**src/rtl/nn_pkg.sv**
```systemverilog
// Shared types, widths and the saturating rescale used by the neuron layer.
package nn_pkg;

  localparam int unsigned IW   = 16;
  localparam int unsigned OW   = 32;
  localparam int unsigned FRAC = 8;

  typedef logic signed [IW-1:0] data_t;
  typedef logic signed [OW+1:0] acc_t;

  typedef enum logic [1:0] {
    IDLE = 2'd0,
    MAC  = 2'd1,
    EMIT = 2'd2
  } state_e;

  localparam acc_t SAT_MAX = acc_t'((64'sd1 <<< (IW - 1)) - 64'sd1);
  localparam acc_t SAT_MIN = acc_t'(-(64'sd1 <<< (IW - 1)));

  // Arithmetic (floor) shift by the weight fraction, then clamp to the data range.
  function automatic data_t sat_shift(acc_t acc, int unsigned frac);
    acc_t sh;
    sh = acc >>> frac;
    if (sh > SAT_MAX) begin
      sat_shift = data_t'(SAT_MAX);
    end else if (sh < SAT_MIN) begin
      sat_shift = data_t'(SAT_MIN);
    end else begin
      sat_shift = data_t'(sh);
    end
  endfunction

endpackage

```
**src/rtl/nn_mac.sv**
```systemverilog
// Shared signed multiply-accumulate: one full-precision product per enabled cycle.
module nn_mac
  import nn_pkg::*;
(
  input  logic  clk,
  input  logic  rst_n,
  input  logic  clr_i,
  input  logic  en_i,
  input  data_t a_i,
  input  data_t b_i,
  output acc_t  sum_c
);

  logic signed [OW-1:0] prod;
  acc_t                 acc_q;

  // Product is formed at full width so no operand bits are lost.
  assign prod  = OW'(a_i) * OW'(b_i);
  assign sum_c = acc_q + acc_t'(prod);

  // Accumulator register; clear wins over enable.
  always_ff @(posedge clk or negedge rst_n) begin
    if (!rst_n) begin
      acc_q <= '0;
    end else if (clr_i) begin
      acc_q <= '0;
    end else if (en_i) begin
      acc_q <= sum_c;
    end
  end

endmodule

```
**src/rtl/neuron_layer_seq.sv**
```systemverilog
// Time-multiplexed 4-input neuron layer: one shared MAC walks NN neurons in order.
module neuron_layer_seq
  import nn_pkg::*;
#(
  parameter  int unsigned NN   = 4,
  localparam int unsigned IDXW = (NN > 1) ? $clog2(NN) : 1,
  localparam int unsigned AW   = $clog2(NN * 4)
) (
  input  logic              clk,
  input  logic              rst_n,
  input  logic              in_valid,
  output logic              in_ready,
  input  logic [4*IW-1:0]   in_data,
  output logic              out_valid,
  input  logic              out_ready,
  output logic [IW-1:0]     out_data,
  output logic [IDXW-1:0]   out_idx,
  output logic              out_last,
  input  logic              cfg_we,
  input  logic [AW-1:0]     cfg_addr,
  input  logic [IW-1:0]     cfg_wdata,
  output logic              cfg_ready
);

  state_e          state_q, state_d;
  logic [IDXW-1:0] n_q, n_d;
  logic [1:0]      k_q, k_d;
  logic            out_valid_q, out_valid_d;
  data_t           out_data_q, out_data_d;
  logic [IDXW-1:0] out_idx_q, out_idx_d;
  logic            out_last_q, out_last_d;
  logic            x_load, mac_clr, mac_en;
  logic            cfg_addr_ok, cfg_wr;
  data_t           x_q [4];
  data_t           w_q [NN*4];
  data_t           x_sel, w_sel;
  acc_t            acc_sum;

  assign in_ready  = (state_q == IDLE);
  assign cfg_ready = (state_q == IDLE);
  assign out_valid = out_valid_q;
  assign out_data  = out_data_q;
  assign out_idx   = out_idx_q;
  assign out_last  = out_last_q;

  // Only addresses inside the weight file are writable.
  if (NN * 4 == (1 << AW)) begin : g_addr_full
    assign cfg_addr_ok = 1'b1;
  end else begin : g_addr_part
    assign cfg_addr_ok = (cfg_addr < AW'(NN * 4));
  end
  assign cfg_wr = cfg_we && cfg_ready && cfg_addr_ok;

  // Operand mux: {n,k} is exactly n*4+k because k is two bits wide.
  assign x_sel = x_q[k_q];
  assign w_sel = w_q[{n_q, k_q}];

  nn_mac u_mac (
    .clk   (clk),
    .rst_n (rst_n),
    .clr_i (mac_clr),
    .en_i  (mac_en),
    .a_i   (x_sel),
    .b_i   (w_sel),
    .sum_c (acc_sum)
  );

  // Sequencer registers.
  always_ff @(posedge clk or negedge rst_n) begin
    if (!rst_n) begin
      state_q     <= IDLE;
      n_q         <= '0;
      k_q         <= '0;
      out_valid_q <= 1'b0;
      out_data_q  <= '0;
      out_idx_q   <= '0;
      out_last_q  <= 1'b0;
    end else begin
      state_q     <= state_d;
      n_q         <= n_d;
      k_q         <= k_d;
      out_valid_q <= out_valid_d;
      out_data_q  <= out_data_d;
      out_idx_q   <= out_idx_d;
      out_last_q  <= out_last_d;
    end
  end

  // Input vector capture.
  always_ff @(posedge clk or negedge rst_n) begin
    if (!rst_n) begin
      x_q <= '{default: '0};
    end else if (x_load) begin
      x_q[0] <= data_t'(in_data[0*IW +: IW]);
      x_q[1] <= data_t'(in_data[1*IW +: IW]);
      x_q[2] <= data_t'(in_data[2*IW +: IW]);
      x_q[3] <= data_t'(in_data[3*IW +: IW]);
    end
  end

  // Weight file; writes land only while idle.
  always_ff @(posedge clk or negedge rst_n) begin
    if (!rst_n) begin
      w_q <= '{default: '0};
    end else if (cfg_wr) begin
      w_q[cfg_addr] <= data_t'(cfg_wdata);
    end
  end

  // Next-state and datapath control.
  always_comb begin
    state_d     = state_q;
    n_d         = n_q;
    k_d         = k_q;
    out_valid_d = out_valid_q;
    out_data_d  = out_data_q;
    out_idx_d   = out_idx_q;
    out_last_d  = out_last_q;
    x_load      = 1'b0;
    mac_clr     = 1'b0;
    mac_en      = 1'b0;
    unique case (state_q)
      IDLE: begin
        if (in_valid) begin
          x_load  = 1'b1;
          mac_clr = 1'b1;
          n_d     = '0;
          k_d     = '0;
          state_d = MAC;
        end
      end
      MAC: begin
        mac_en = 1'b1;
        k_d    = k_q + 2'd1;
        if (k_q == 2'd3) begin
          out_data_d  = sat_shift(acc_sum, FRAC);
          out_idx_d   = n_q;
          out_last_d  = (n_q == IDXW'(NN - 1));
          out_valid_d = 1'b1;
          state_d     = EMIT;
        end
      end
      EMIT: begin
        if (out_ready) begin
          out_valid_d = 1'b0;
          if (out_last_q) begin
            state_d = IDLE;
          end else begin
            n_d     = n_q + IDXW'(1);
            k_d     = '0;
            mac_clr = 1'b1;
            state_d = MAC;
          end
        end
      end
      default: state_d = IDLE;
    endcase
  end

endmodule

```
**config.mk**
```make
export PLATFORM = ihp-sg13g2
export DESIGN_NAME = neuron_layer_seq
export DESIGN_NICKNAME = d
export VERILOG_FILES = /design/src/rtl/nn_pkg.sv /design/src/rtl/nn_mac.sv /design/src/rtl/neuron_layer_seq.sv
export SDC_FILE = /design/constraint.sdc
export NUM_CORES = 1
export LEC_CHECK = 0
export ABC_AREA = 1
export BUFFER_PORTS_ARGS = -buffer_cell sg13g2_buf_2
export CAP_MARGIN = 10
export CORE_MARGIN = 20
export CORE_UTILIZATION = 35
export CTS_CLUSTER_SIZE = 5
export DETAILED_ROUTE_END_ITERATION = 6
export PLACE_DENSITY = 0.62
export SLEW_MARGIN = 20
export SYNTH_ARGS = -nofsm -noshare
export SYNTH_HDL_FRONTEND = slang
export SYNTH_SLANG_ARGS = --single-unit
```
**constraint.sdc**
```tcl
create_clock -name clk -period 5.6 [get_ports clk]
set_input_delay 0.28 -clock clk [delete_from_list [all_inputs] [get_ports clk]]
set_output_delay 0.28 -clock clk [all_outputs]
set_load 0.005 [all_outputs]
```
==> results_dict.tcl, run 1 <==
set metrics [dict create \
    cp.required_ns 5.80 \
    rows 105 \
    cts_sinks 380 \
    syn-num-nets 4367 \
    numCtsBuffers 93 \
    cts_buffer_depth 3 \
    hold_viol 0 \
    clkTransAtPathRegs_ns 0.02 \
    avgSynthCellArea_um2 13.3 \
    drv_slew 0 \
    max_freq_ghz 0.190 \
    synth_top_flop_cell "dfrbpq_1" \
    portBuffers 110 \
    antenna_found_initial 0 \
    cp_max_fo 7 \
    setup_ws_ns 0.347 \
    drc 0 \
    die_w_um 442 \
    ys_ff_latch 380 \
    final_antenna_net_count 0 \
    pre_cts_slack_ns 0.0666 \
    finClkSkew_ns 0.0182 \
    maxCapViolations 0 \
    cts_root_buf "buf_16" \
    yosys_warnings 1 \
    rr_worst_depth 50 \
    setup_viol 0 \
    critPathSlowestCell "inv_1" \
    grt_pass1_vias 27400 \
    fin_crit_sh_pct 93.8 \
    critPathKind "register to register" \
    metal4RoutedLength_um 4110 \
    whs_path_depth 2 \
    worst_hold_path_type "primary input to register" \
    drtIter0Drc 1242 \
    synth_commonest_cells "774 x nand2_1, 440 x o21ai_1, 412 x nor2_1" \
    grtUsageTotal_pct 8.00 \
    htree_levels 4 \
    start_util_pct 35.5 \
    netlist.area_leader.share_pct 32.8 \
    drtPass1Iterations 5 \
    cts_tree "built" \
    routed_via_density 6.02 \
    place_congestion 0.497 \
    ys_seq_area_share_pct 32.8 \
    tightest_slew_ns 0.552 \
    grt_pass1_wl_um 186000 \
    die_h_um 442 \
    ioPinCount 111 \
    core_area_mm2 0.160 \
    fin_cells 4677 \
    placed_cells 4500 \
    drt-total-wl_um 125000 \
    synth_cell_types 34 \
    synth_area_mm2 0.0567 \
    end_kind "register" \
    via_count 28200 \
    wire_per_inst_um 26.6 \
    taps 0 \
    dieArea_mm2 0.196 \
    synth_top_cell_by_area "dfrbpq_1" \
    synth_cells 4278 \
    final_nets 4764 \
    holdBufCountCts 0 \
    final_core_util_pct 38.9 \
    netlist_top_cells_area "dfrbpq_1 33%, nand2_1 9.9%, xor2_1 8.7%" \
    layout-drive-gt1-share_pct 10.9 \
    fanout_violations 1 \
    clock_latency_ns 0.34 \
    post-dp-hpwl_um 101000 \
    antenna_cells 0 \
    post-route-min-period_ns 5.25 \
    synth_most_common_cell "nand2_1" \
    slew_headroom_pct 78.0 \
    status "complete, but fails checks" \
    worstPathArrival_ns 5.45 \
    critPathMaxStageDelay_ns 0.25 \
    wl_metal3_um 57800 \
    wl_metal2_um 62500 \
    grt_max_degree 17 \
    cp-start-kind "register" \
    worst_path_most_repeated_cell "buf_1" \
    violations "fanout limit" \
    grt_remaining_overflow 0 \
    area_delta_synth_final_pct 9.58 \
]
[layer usage]
| layer | track usage (%) | vias up | share of wire [%] |
|---|---|---|---|
| Metal4 | 0.0999 | 20 | 3.3 |
| Metal2 | 18.5 | 12900 | 50 |
| Metal1 | - | 14700 | - |
| Metal3 | 13.8 | 620 | 46 |
| Metal5 | 0.0449 | - | 0.12 |
[metrics by stage]
step | cell area, µm² | hold slack (ns) | setup TNS, ns
floorplan | 56700 | 0.265 | 0
CTS | 61100 | 0.0409 | 0
global placement | 56700 | 0.275 | 0
global route | 62100 | 0.0407 | -0.637
detailed placement | 56700 | 0.279 | 0
finish | 62100 | 0.107 | 0
[logic make-up after synthesis]
logic type	Yosys count	synth area share [%]
and+or+nand+nor	1816	25.8
AOI/OAI and AO/OA	835	14.4
xor gates and xnor gates	600	15.4
buffers and inverters	599	10.1
DFF	380	32.8
muxes	48	1.54
[worst max-delay path: cells and delay by family (launching register included)]
| family | cells | cell delay (ns) |
|---|---|---|
| compound gates | 2 | 0.17 |
| simple gates | 12 | 0.97 |
| buf+inv | 26 | 2.11 |
| xor+xnor | 10 | 1.59 |
| flops | 1 | 0.24 |
[what timing repair did]
item / CTS / global route
setup buffers: 0 / 80
resized for setup: 0 / 102
endpoints found under the setup margin: 0 / 18
[layout by cell type (no fill, tap or decap), drive strengths merged]
| cell type | synthesis | routed |
|---|---|---|
| nand2 | 855 | 855 |
| buf | 250 | 649 |
| o21ai | 440 | 440 |
| nor2 | 438 | 438 |
| dfrbpq | 380 | 380 |
| inv | 349 | 349 |
| xor2 | 341 | 341 |
| xnor2 | 259 | 259 |
| a21oi | 229 | 229 |
| nand3 | 136 | 136 |
| and2 | 128 | 128 |
| nand2b | 117 | 117 |
| nor2b | 107 | 107 |
| a21o | 93 | 93 |
| a22oi | 73 | 73 |
| mux2 | 48 | 48 |
| or2 | 14 | 14 |
| nand3b | 13 | 13 |
| nor3 | 6 | 6 |
| nand4 | 2 | 2 |
[flip-flops by register name (all words and copies together) (netlist names)]
name         cells
out_idx          2
out_data        16
u_mac.acc_q     34
out_last         1
n_q              2
state_q          2
k_q              2
w_q            256
x_q             64
out_valid        1
[cell type report]
cell class / instances / area, µm²
clock buffers: 97 / 4400
inverters: 349 / 2010
repair buffers: 552 / 4540
multi-input cells: 3299 / 32500
flip-flops and latches: 380 / 18600
fillers: 10300 / 97500
[final timing paths]
| path | startpoint | endpoint | slack [ns] |
|---|---|---|---|
| setup / recovery | n_q[0] | u_mac.acc_q[14] | 0.35 |
| setup reg to reg | n_q[0] | u_mac.acc_q[14] | 0.35 |
| hold / removal | out_ready | state_q[1] | 0.11 |
| max in group asynchronous | rst_n | w_q[37] | 3.96 |
| hold reg to reg | w_q[52] | w_q[52] | 0.28 |
| min in group asynchronous | rst_n | x_q[33] | 0.22 |
Power of run 1 is left out: the tool's default activity adds up to more than one toggle a clock period on the data nets, which glitch-free logic cannot reach.
==> run 2: changes to the inputs <==
--- a/config.mk
+++ b/config.mk
@@ -6,13 +6,14 @@
 export NUM_CORES = 1
 export LEC_CHECK = 0
 export ABC_AREA = 1
-export BUFFER_PORTS_ARGS = -buffer_cell sg13g2_buf_2
+export BUFFER_PORTS_ARGS = -buffer_cell sg13g2_buf_4
 export CAP_MARGIN = 10
 export CORE_MARGIN = 20
 export CORE_UTILIZATION = 35
 export CTS_CLUSTER_SIZE = 5
 export DETAILED_ROUTE_END_ITERATION = 6
 export PLACE_DENSITY = 0.62
+export SKIP_LAST_GASP = 1
 export SLEW_MARGIN = 20
 export SYNTH_ARGS = -nofsm -noshare
 export SYNTH_HDL_FRONTEND = slang
==> results_dict.tcl, run 2 (synthesized netlist as in run 1, its figures left out) <==
set metrics [dict create \
    final_common_cell "nand2_1" \
    r2r-end "out_data[0]" \
    critPathMaxStageDelay_ns 0.26 \
    end_kind "register" \
    violations "fanout limit" \
    critPathKind "register to register" \
    cts_buffer_depth 3 \
    dieArea_mm2 0.196 \
    fanout_violations 1 \
    cts_sinks 380 \
    area_delta_synth_final_pct 10.6 \
    cts_tree "built" \
    largest_register_ffs 256 \
    max_freq_ghz 0.195 \
    fin_crit_sh_pct 91.5 \
    wire_per_inst_um 26.5 \
    cts_root_buf "buf_16" \
    crit_start "k_q[1]" \
    start_util_pct 35.5 \
    critPathSlowestCell "xnor2_1" \
    htree_levels 4 \
    rr_worst_depth 45 \
    finClkSkew_ns 0.0156 \
    ioPinCount 111 \
    biggestRegsByFlops "w_q (256), x_q (64), u_mac.acc_q (34)" \
    layout-drive-gt1-share_pct 10.7 \
    n_fill_cell 10200 \
    die_h_um 442 \
    holdBufCountCts 0 \
    clkTransAtPathRegs_ns 0.02 \
    post-route-min-period_ns 5.12 \
    maxCapViolations 0 \
    clock_latency_ns 0.34 \
    final_cell_mix "767 x nand2_1, 440 x o21ai_1, 407 x nor2_1, 378 x dfrbpq_1, 341 x xor2_1" \
    status "complete, but fails checks" \
    grt_pass1_vias 27900 \
    setup_tns_ns 0 \
    drtIter0Drc 1240 \
    post-dp-hpwl_um 100000 \
    antenna_found_initial 0 \
    slew_headroom_pct 75.0 \
    worstPathArrival_ns 5.34 \
    grtUsageTotal_pct 8.05 \
    die_w_um 442 \
    taps 0 \
    drv_slew 0 \
    grt_remaining_overflow 0 \
    routed_via_density 6.01 \
    cp-start-kind "register" \
    numCtsBuffers 93 \
    portBuffers 110 \
    grt_pass1_wl_um 187000 \
    r2r-start "k_q[1]" \
    final_nets 4754 \
    worst_hold_path_type "primary input to register" \
    tightest_slew_ns 0.628 \
    setup_viol 0 \
    core_area_mm2 0.160 \
    via_count 28000 \
    final_antenna_net_count 0 \
    cp_max_fo 8 \
    rows 105 \
    r2r_slack_ns 0.48 \
    crit_end "out_data[0]" \
    worst_path_most_repeated_cell "nand2_2" \
    antenna_cells 0 \
    cp.required_ns 5.82 \
    hold_viol 0 \
    drtPass1Iterations 5 \
    drc 0 \
    grt_max_degree 17 \
    regMostFlops "w_q" \
    place_congestion 0.489 \
    drt-total-wl_um 124000 \
]
-- run 2: cell types whose count changed in the layout (fill, tap and decap cells not counted), moves of 2 or more --
cell     change
buf_2      -110
nand2_1      +2
nor2b_1      +2
a21oi_2      -5
nor2b_2      -2
nand2_2      -2
buf_8        +6
buf_4      +111
buf_1       -17
nor2_2       -5
nor2_1       +5
a21oi_1      +5
-- run 2: per-stage QoR --
| step | std cells | util, % | instance area [µm²] | worst slack (ns) | hold slack, ns |
|---|---|---|---|---|---|
| CTS | 4606 | 38.8 | 61900 | 0.0547 | 0.0306 |
| detailed placement | 4509 | 36.0 | 57500 | 0.0843 | 0.279 |
| floorplan | 4278 | - | 56700 | 1.07 | 0.265 |
| global placement | 4509 | 36.0 | 57500 | 0.121 | 0.273 |
| global route | 4667 | 39.3 | 62700 | -0.0185 | 0.0129 |
| finish | 4667 | 39.3 | 62700 | 0.476 | 0.102 |
-- run 2: worst min-delay path by stage --
stage	startpoint	end	slack, ns	cells after the start
after floorplan	u_mac.acc_q[0]	u_mac.acc_q[0]	0.26	2
after global placement	u_mac.acc_q[0]	u_mac.acc_q[0]	0.27	2
after detailed placement	w_q[130]	w_q[130]	0.28	2
after CTS	out_ready	state_q[1]	0.03	2
after global routing	out_ready	state_q[1]	0.01	2
final	out_ready	state_q[1]	0.10	2
-- run 2: cell type report --
cell class / count / area [µm²] / area share [%]
repair buffers: 542 / 5170 / 8.26
inverters: 349 / 2010 / 3.21
multi-input cells: 3299 / 32500 / 51.8
flip-flops and latches: 380 / 18600 / 29.7
clock buffers: 97 / 4400 / 7.02
-- run 2: worst max-delay path: cells and delay by family, from the launching register on --
| kind | cells | cell delay (ns) |
|---|---|---|
| buf+inv | 8 | 0.91 |
| flops | 1 | 0.23 |
| compound gates | 5 | 0.48 |
| simple gates | 22 | 1.65 |
| xor+xnor | 10 | 1.76 |
-- run 2: timing repair --
action	in CTS	in global routing
endpoints found under the setup margin	0	18
resized for setup	0	84
setup buffers	0	61
-- run 2: layer usage --
| metal | wire, µm | global-route usage [%] | vias up | share of wire (%) |
|---|---|---|---|---|
| Metal5 | 0 | 0 | - | 0 |
| Metal4 | 4190 | 0.0638 | 0 | 3.4 |
| Metal3 | 57500 | 13.8 | 568 | 46 |
| Metal2 | 62200 | 18.7 | 12800 | 50 |
| Metal1 | - | - | 14600 | - |
Power of run 2 is left out for the same reason.
==> run 3: changes to the inputs <==
--- a/config.mk
+++ b/config.mk
@@ -12,7 +12,7 @@
 export CORE_UTILIZATION = 35
 export CTS_CLUSTER_SIZE = 5
 export DETAILED_ROUTE_END_ITERATION = 6
-export PLACE_DENSITY = 0.62
+export PLACE_DENSITY = 0.52
 export SKIP_LAST_GASP = 1
 export SLEW_MARGIN = 20
 export SYNTH_ARGS = -nofsm -noshare
==> results_dict.tcl, run 3 (synthesized netlist as in run 1, its figures left out) <==
set metrics [dict create \
    status "complete, but fails checks" \
    violations "fanout limit" \
    final_nets 4749 \
    worstHoldStart "out_ready" \
    post-route-min-period_ns 5.11 \
    max_freq_ghz 0.196 \
    drtIter0Drc 1203 \
    drtPass1Iterations 5 \
    drv_slew 0 \
    fanout_violations 1 \
    maxCapViolations 0 \
    clock_latency_ns 0.35 \
    worstPathArrival_ns 5.31 \
    rr_worst_depth 39 \
    cp_max_fo 8 \
    worst_path_most_repeated_cell "xor2_1" \
    critPathMaxStageDelay_ns 0.24 \
    core_area_mm2 0.160 \
    critPathKind "register to register" \
    routed_via_density 5.95 \
    end_kind "register" \
    drt-total-wl_um 131000 \
    die_h_um 442 \
    drc 0 \
    wire_per_inst_um 28.0 \
    seq_area_mm2 0.0186 \
    whs_path_depth 2 \
    r2r_slack_ns 0.49 \
    layout-drive-gt1-share_pct 10.8 \
    wl_metal3_um 62700 \
    biggestRegsByFlops "w_q (256), x_q (64), u_mac.acc_q (34)" \
    final_antenna_net_count 0 \
    antenna_found_initial 0 \
    cts_buffer_depth 3 \
    grtUsageTotal_pct 8.54 \
    wl_metal2_um 64800 \
    setup_viol 0 \
    via_count 27700 \
    numCtsBuffers 93 \
    cts_tree "built" \
    critPathSlowestCell "dfrbpq_2" \
    area_delta_synth_final_pct 10.5 \
    min_to "state_q[1]" \
    die_w_um 442 \
    rows 105 \
    grt_remaining_overflow 0 \
    finClkSkew_ns 0.0320 \
    clkTransAtPathRegs_ns 0.02 \
    grt_pass1_vias 28100 \
    fin_cells 4662 \
    htree_levels 4 \
    cts_root_buf "buf_16" \
    antenna_cells 0 \
    start_util_pct 35.5 \
    n_fill_cell 10300 \
    portBuffers 110 \
    cp.required_ns 5.81 \
    hold_viol 0 \
    grt_max_degree 17 \
    dieArea_mm2 0.196 \
    tightest_slew_ns 0.786 \
    fin_crit_sh_pct 91.2 \
    worst_hold_path_type "primary input to register" \
    ioPinCount 111 \
    final_common_cell "nand2_1" \
    placed_cells 4522 \
    slew_headroom_pct 68.6 \
    place_congestion 0.496 \
    cp-start-kind "register" \
    metal4RoutedLength_um 3150 \
    multi_input_area_mm2 0.0325 \
    r2r-start "k_q[0]" \
    regMostFlops "w_q" \
    grt_pass1_wl_um 195000 \
    post-dp-hpwl_um 107000 \
    final_cell_mix "765 x nand2_1, 440 x o21ai_1, 405 x nor2_1, 378 x dfrbpq_1, 345 x buf_1" \
    cts_sinks 380 \
    r2r-end "out_data[9]" \
    largest_register_ffs 256 \
    taps 0 \
]
==> run 3: repair_timing <==
item | CTS | global route
setup buffers | 0 | 42
hold buffers | 0 | 1
setup endpoints to repair | 0 | 17
endpoints found under the hold margin | 0 | 1
gates resized for setup | 0 | 93
==> run 3: metal layers <==
metal	part of all wire [%]	track usage [%]
Metal2	50	19.3
Metal3	48	15.2
Metal4	2.4	0.0850
Metal5	0	0
==> run 3: worst max path at each step <==
stage	cells past startpoint	start	slack, ns	to
2_1_floorplan	52	k_q[0]	1.07	out_data[12]
3_3_place_gp	40	k_q[0]	0.11	out_data[1]
3_5_place_dp	42	k_q[0]	0.06	out_data[9]
4_1_cts	42	k_q[0]	0.04	out_data[0]
5_1_grt	45	k_q[1]	-0.04	out_data[9]
6_report	39	k_q[0]	0.49	out_data[9]
==> run 3: through the flow <==
stage	setup TNS [ns]	hold WS [ns]	utilization [%]	setup WS (ns)	cell area [µm²]
after floorplan	0	0.265	-	1.07	56700
after global placement	0	0.275	36.1	0.106	57600
after detailed placement	0	0.279	36.1	0.0575	57600
after CTS	0	0.0331	38.8	0.0417	62000
after global routing	-0.0797	0.0289	39.3	-0.0432	62700
final	0	0.122	39.3	0.495	62700
==> run 3: final cells by class <==
cell class,instances,area share [%]
clock buffers,97,7.02
inverters,349,3.22
multi-input cells,3299,51.9
flip-flops and latches,380,29.7
repair buffers,537,8.13
==> run 3: critical path, delay by kind of cell (launching register included) <==
| kind | cells | cell delay (ns) |
|---|---|---|
| xor gates and xnor gates | 11 | 1.97 |
| AOI/OAI and AO/OA | 4 | 0.31 |
| buffers and inverters | 8 | 0.82 |
| and+or+nand+nor | 16 | 1.64 |
| DFF | 1 | 0.24 |
Power of run 3 is left out for the same reason.
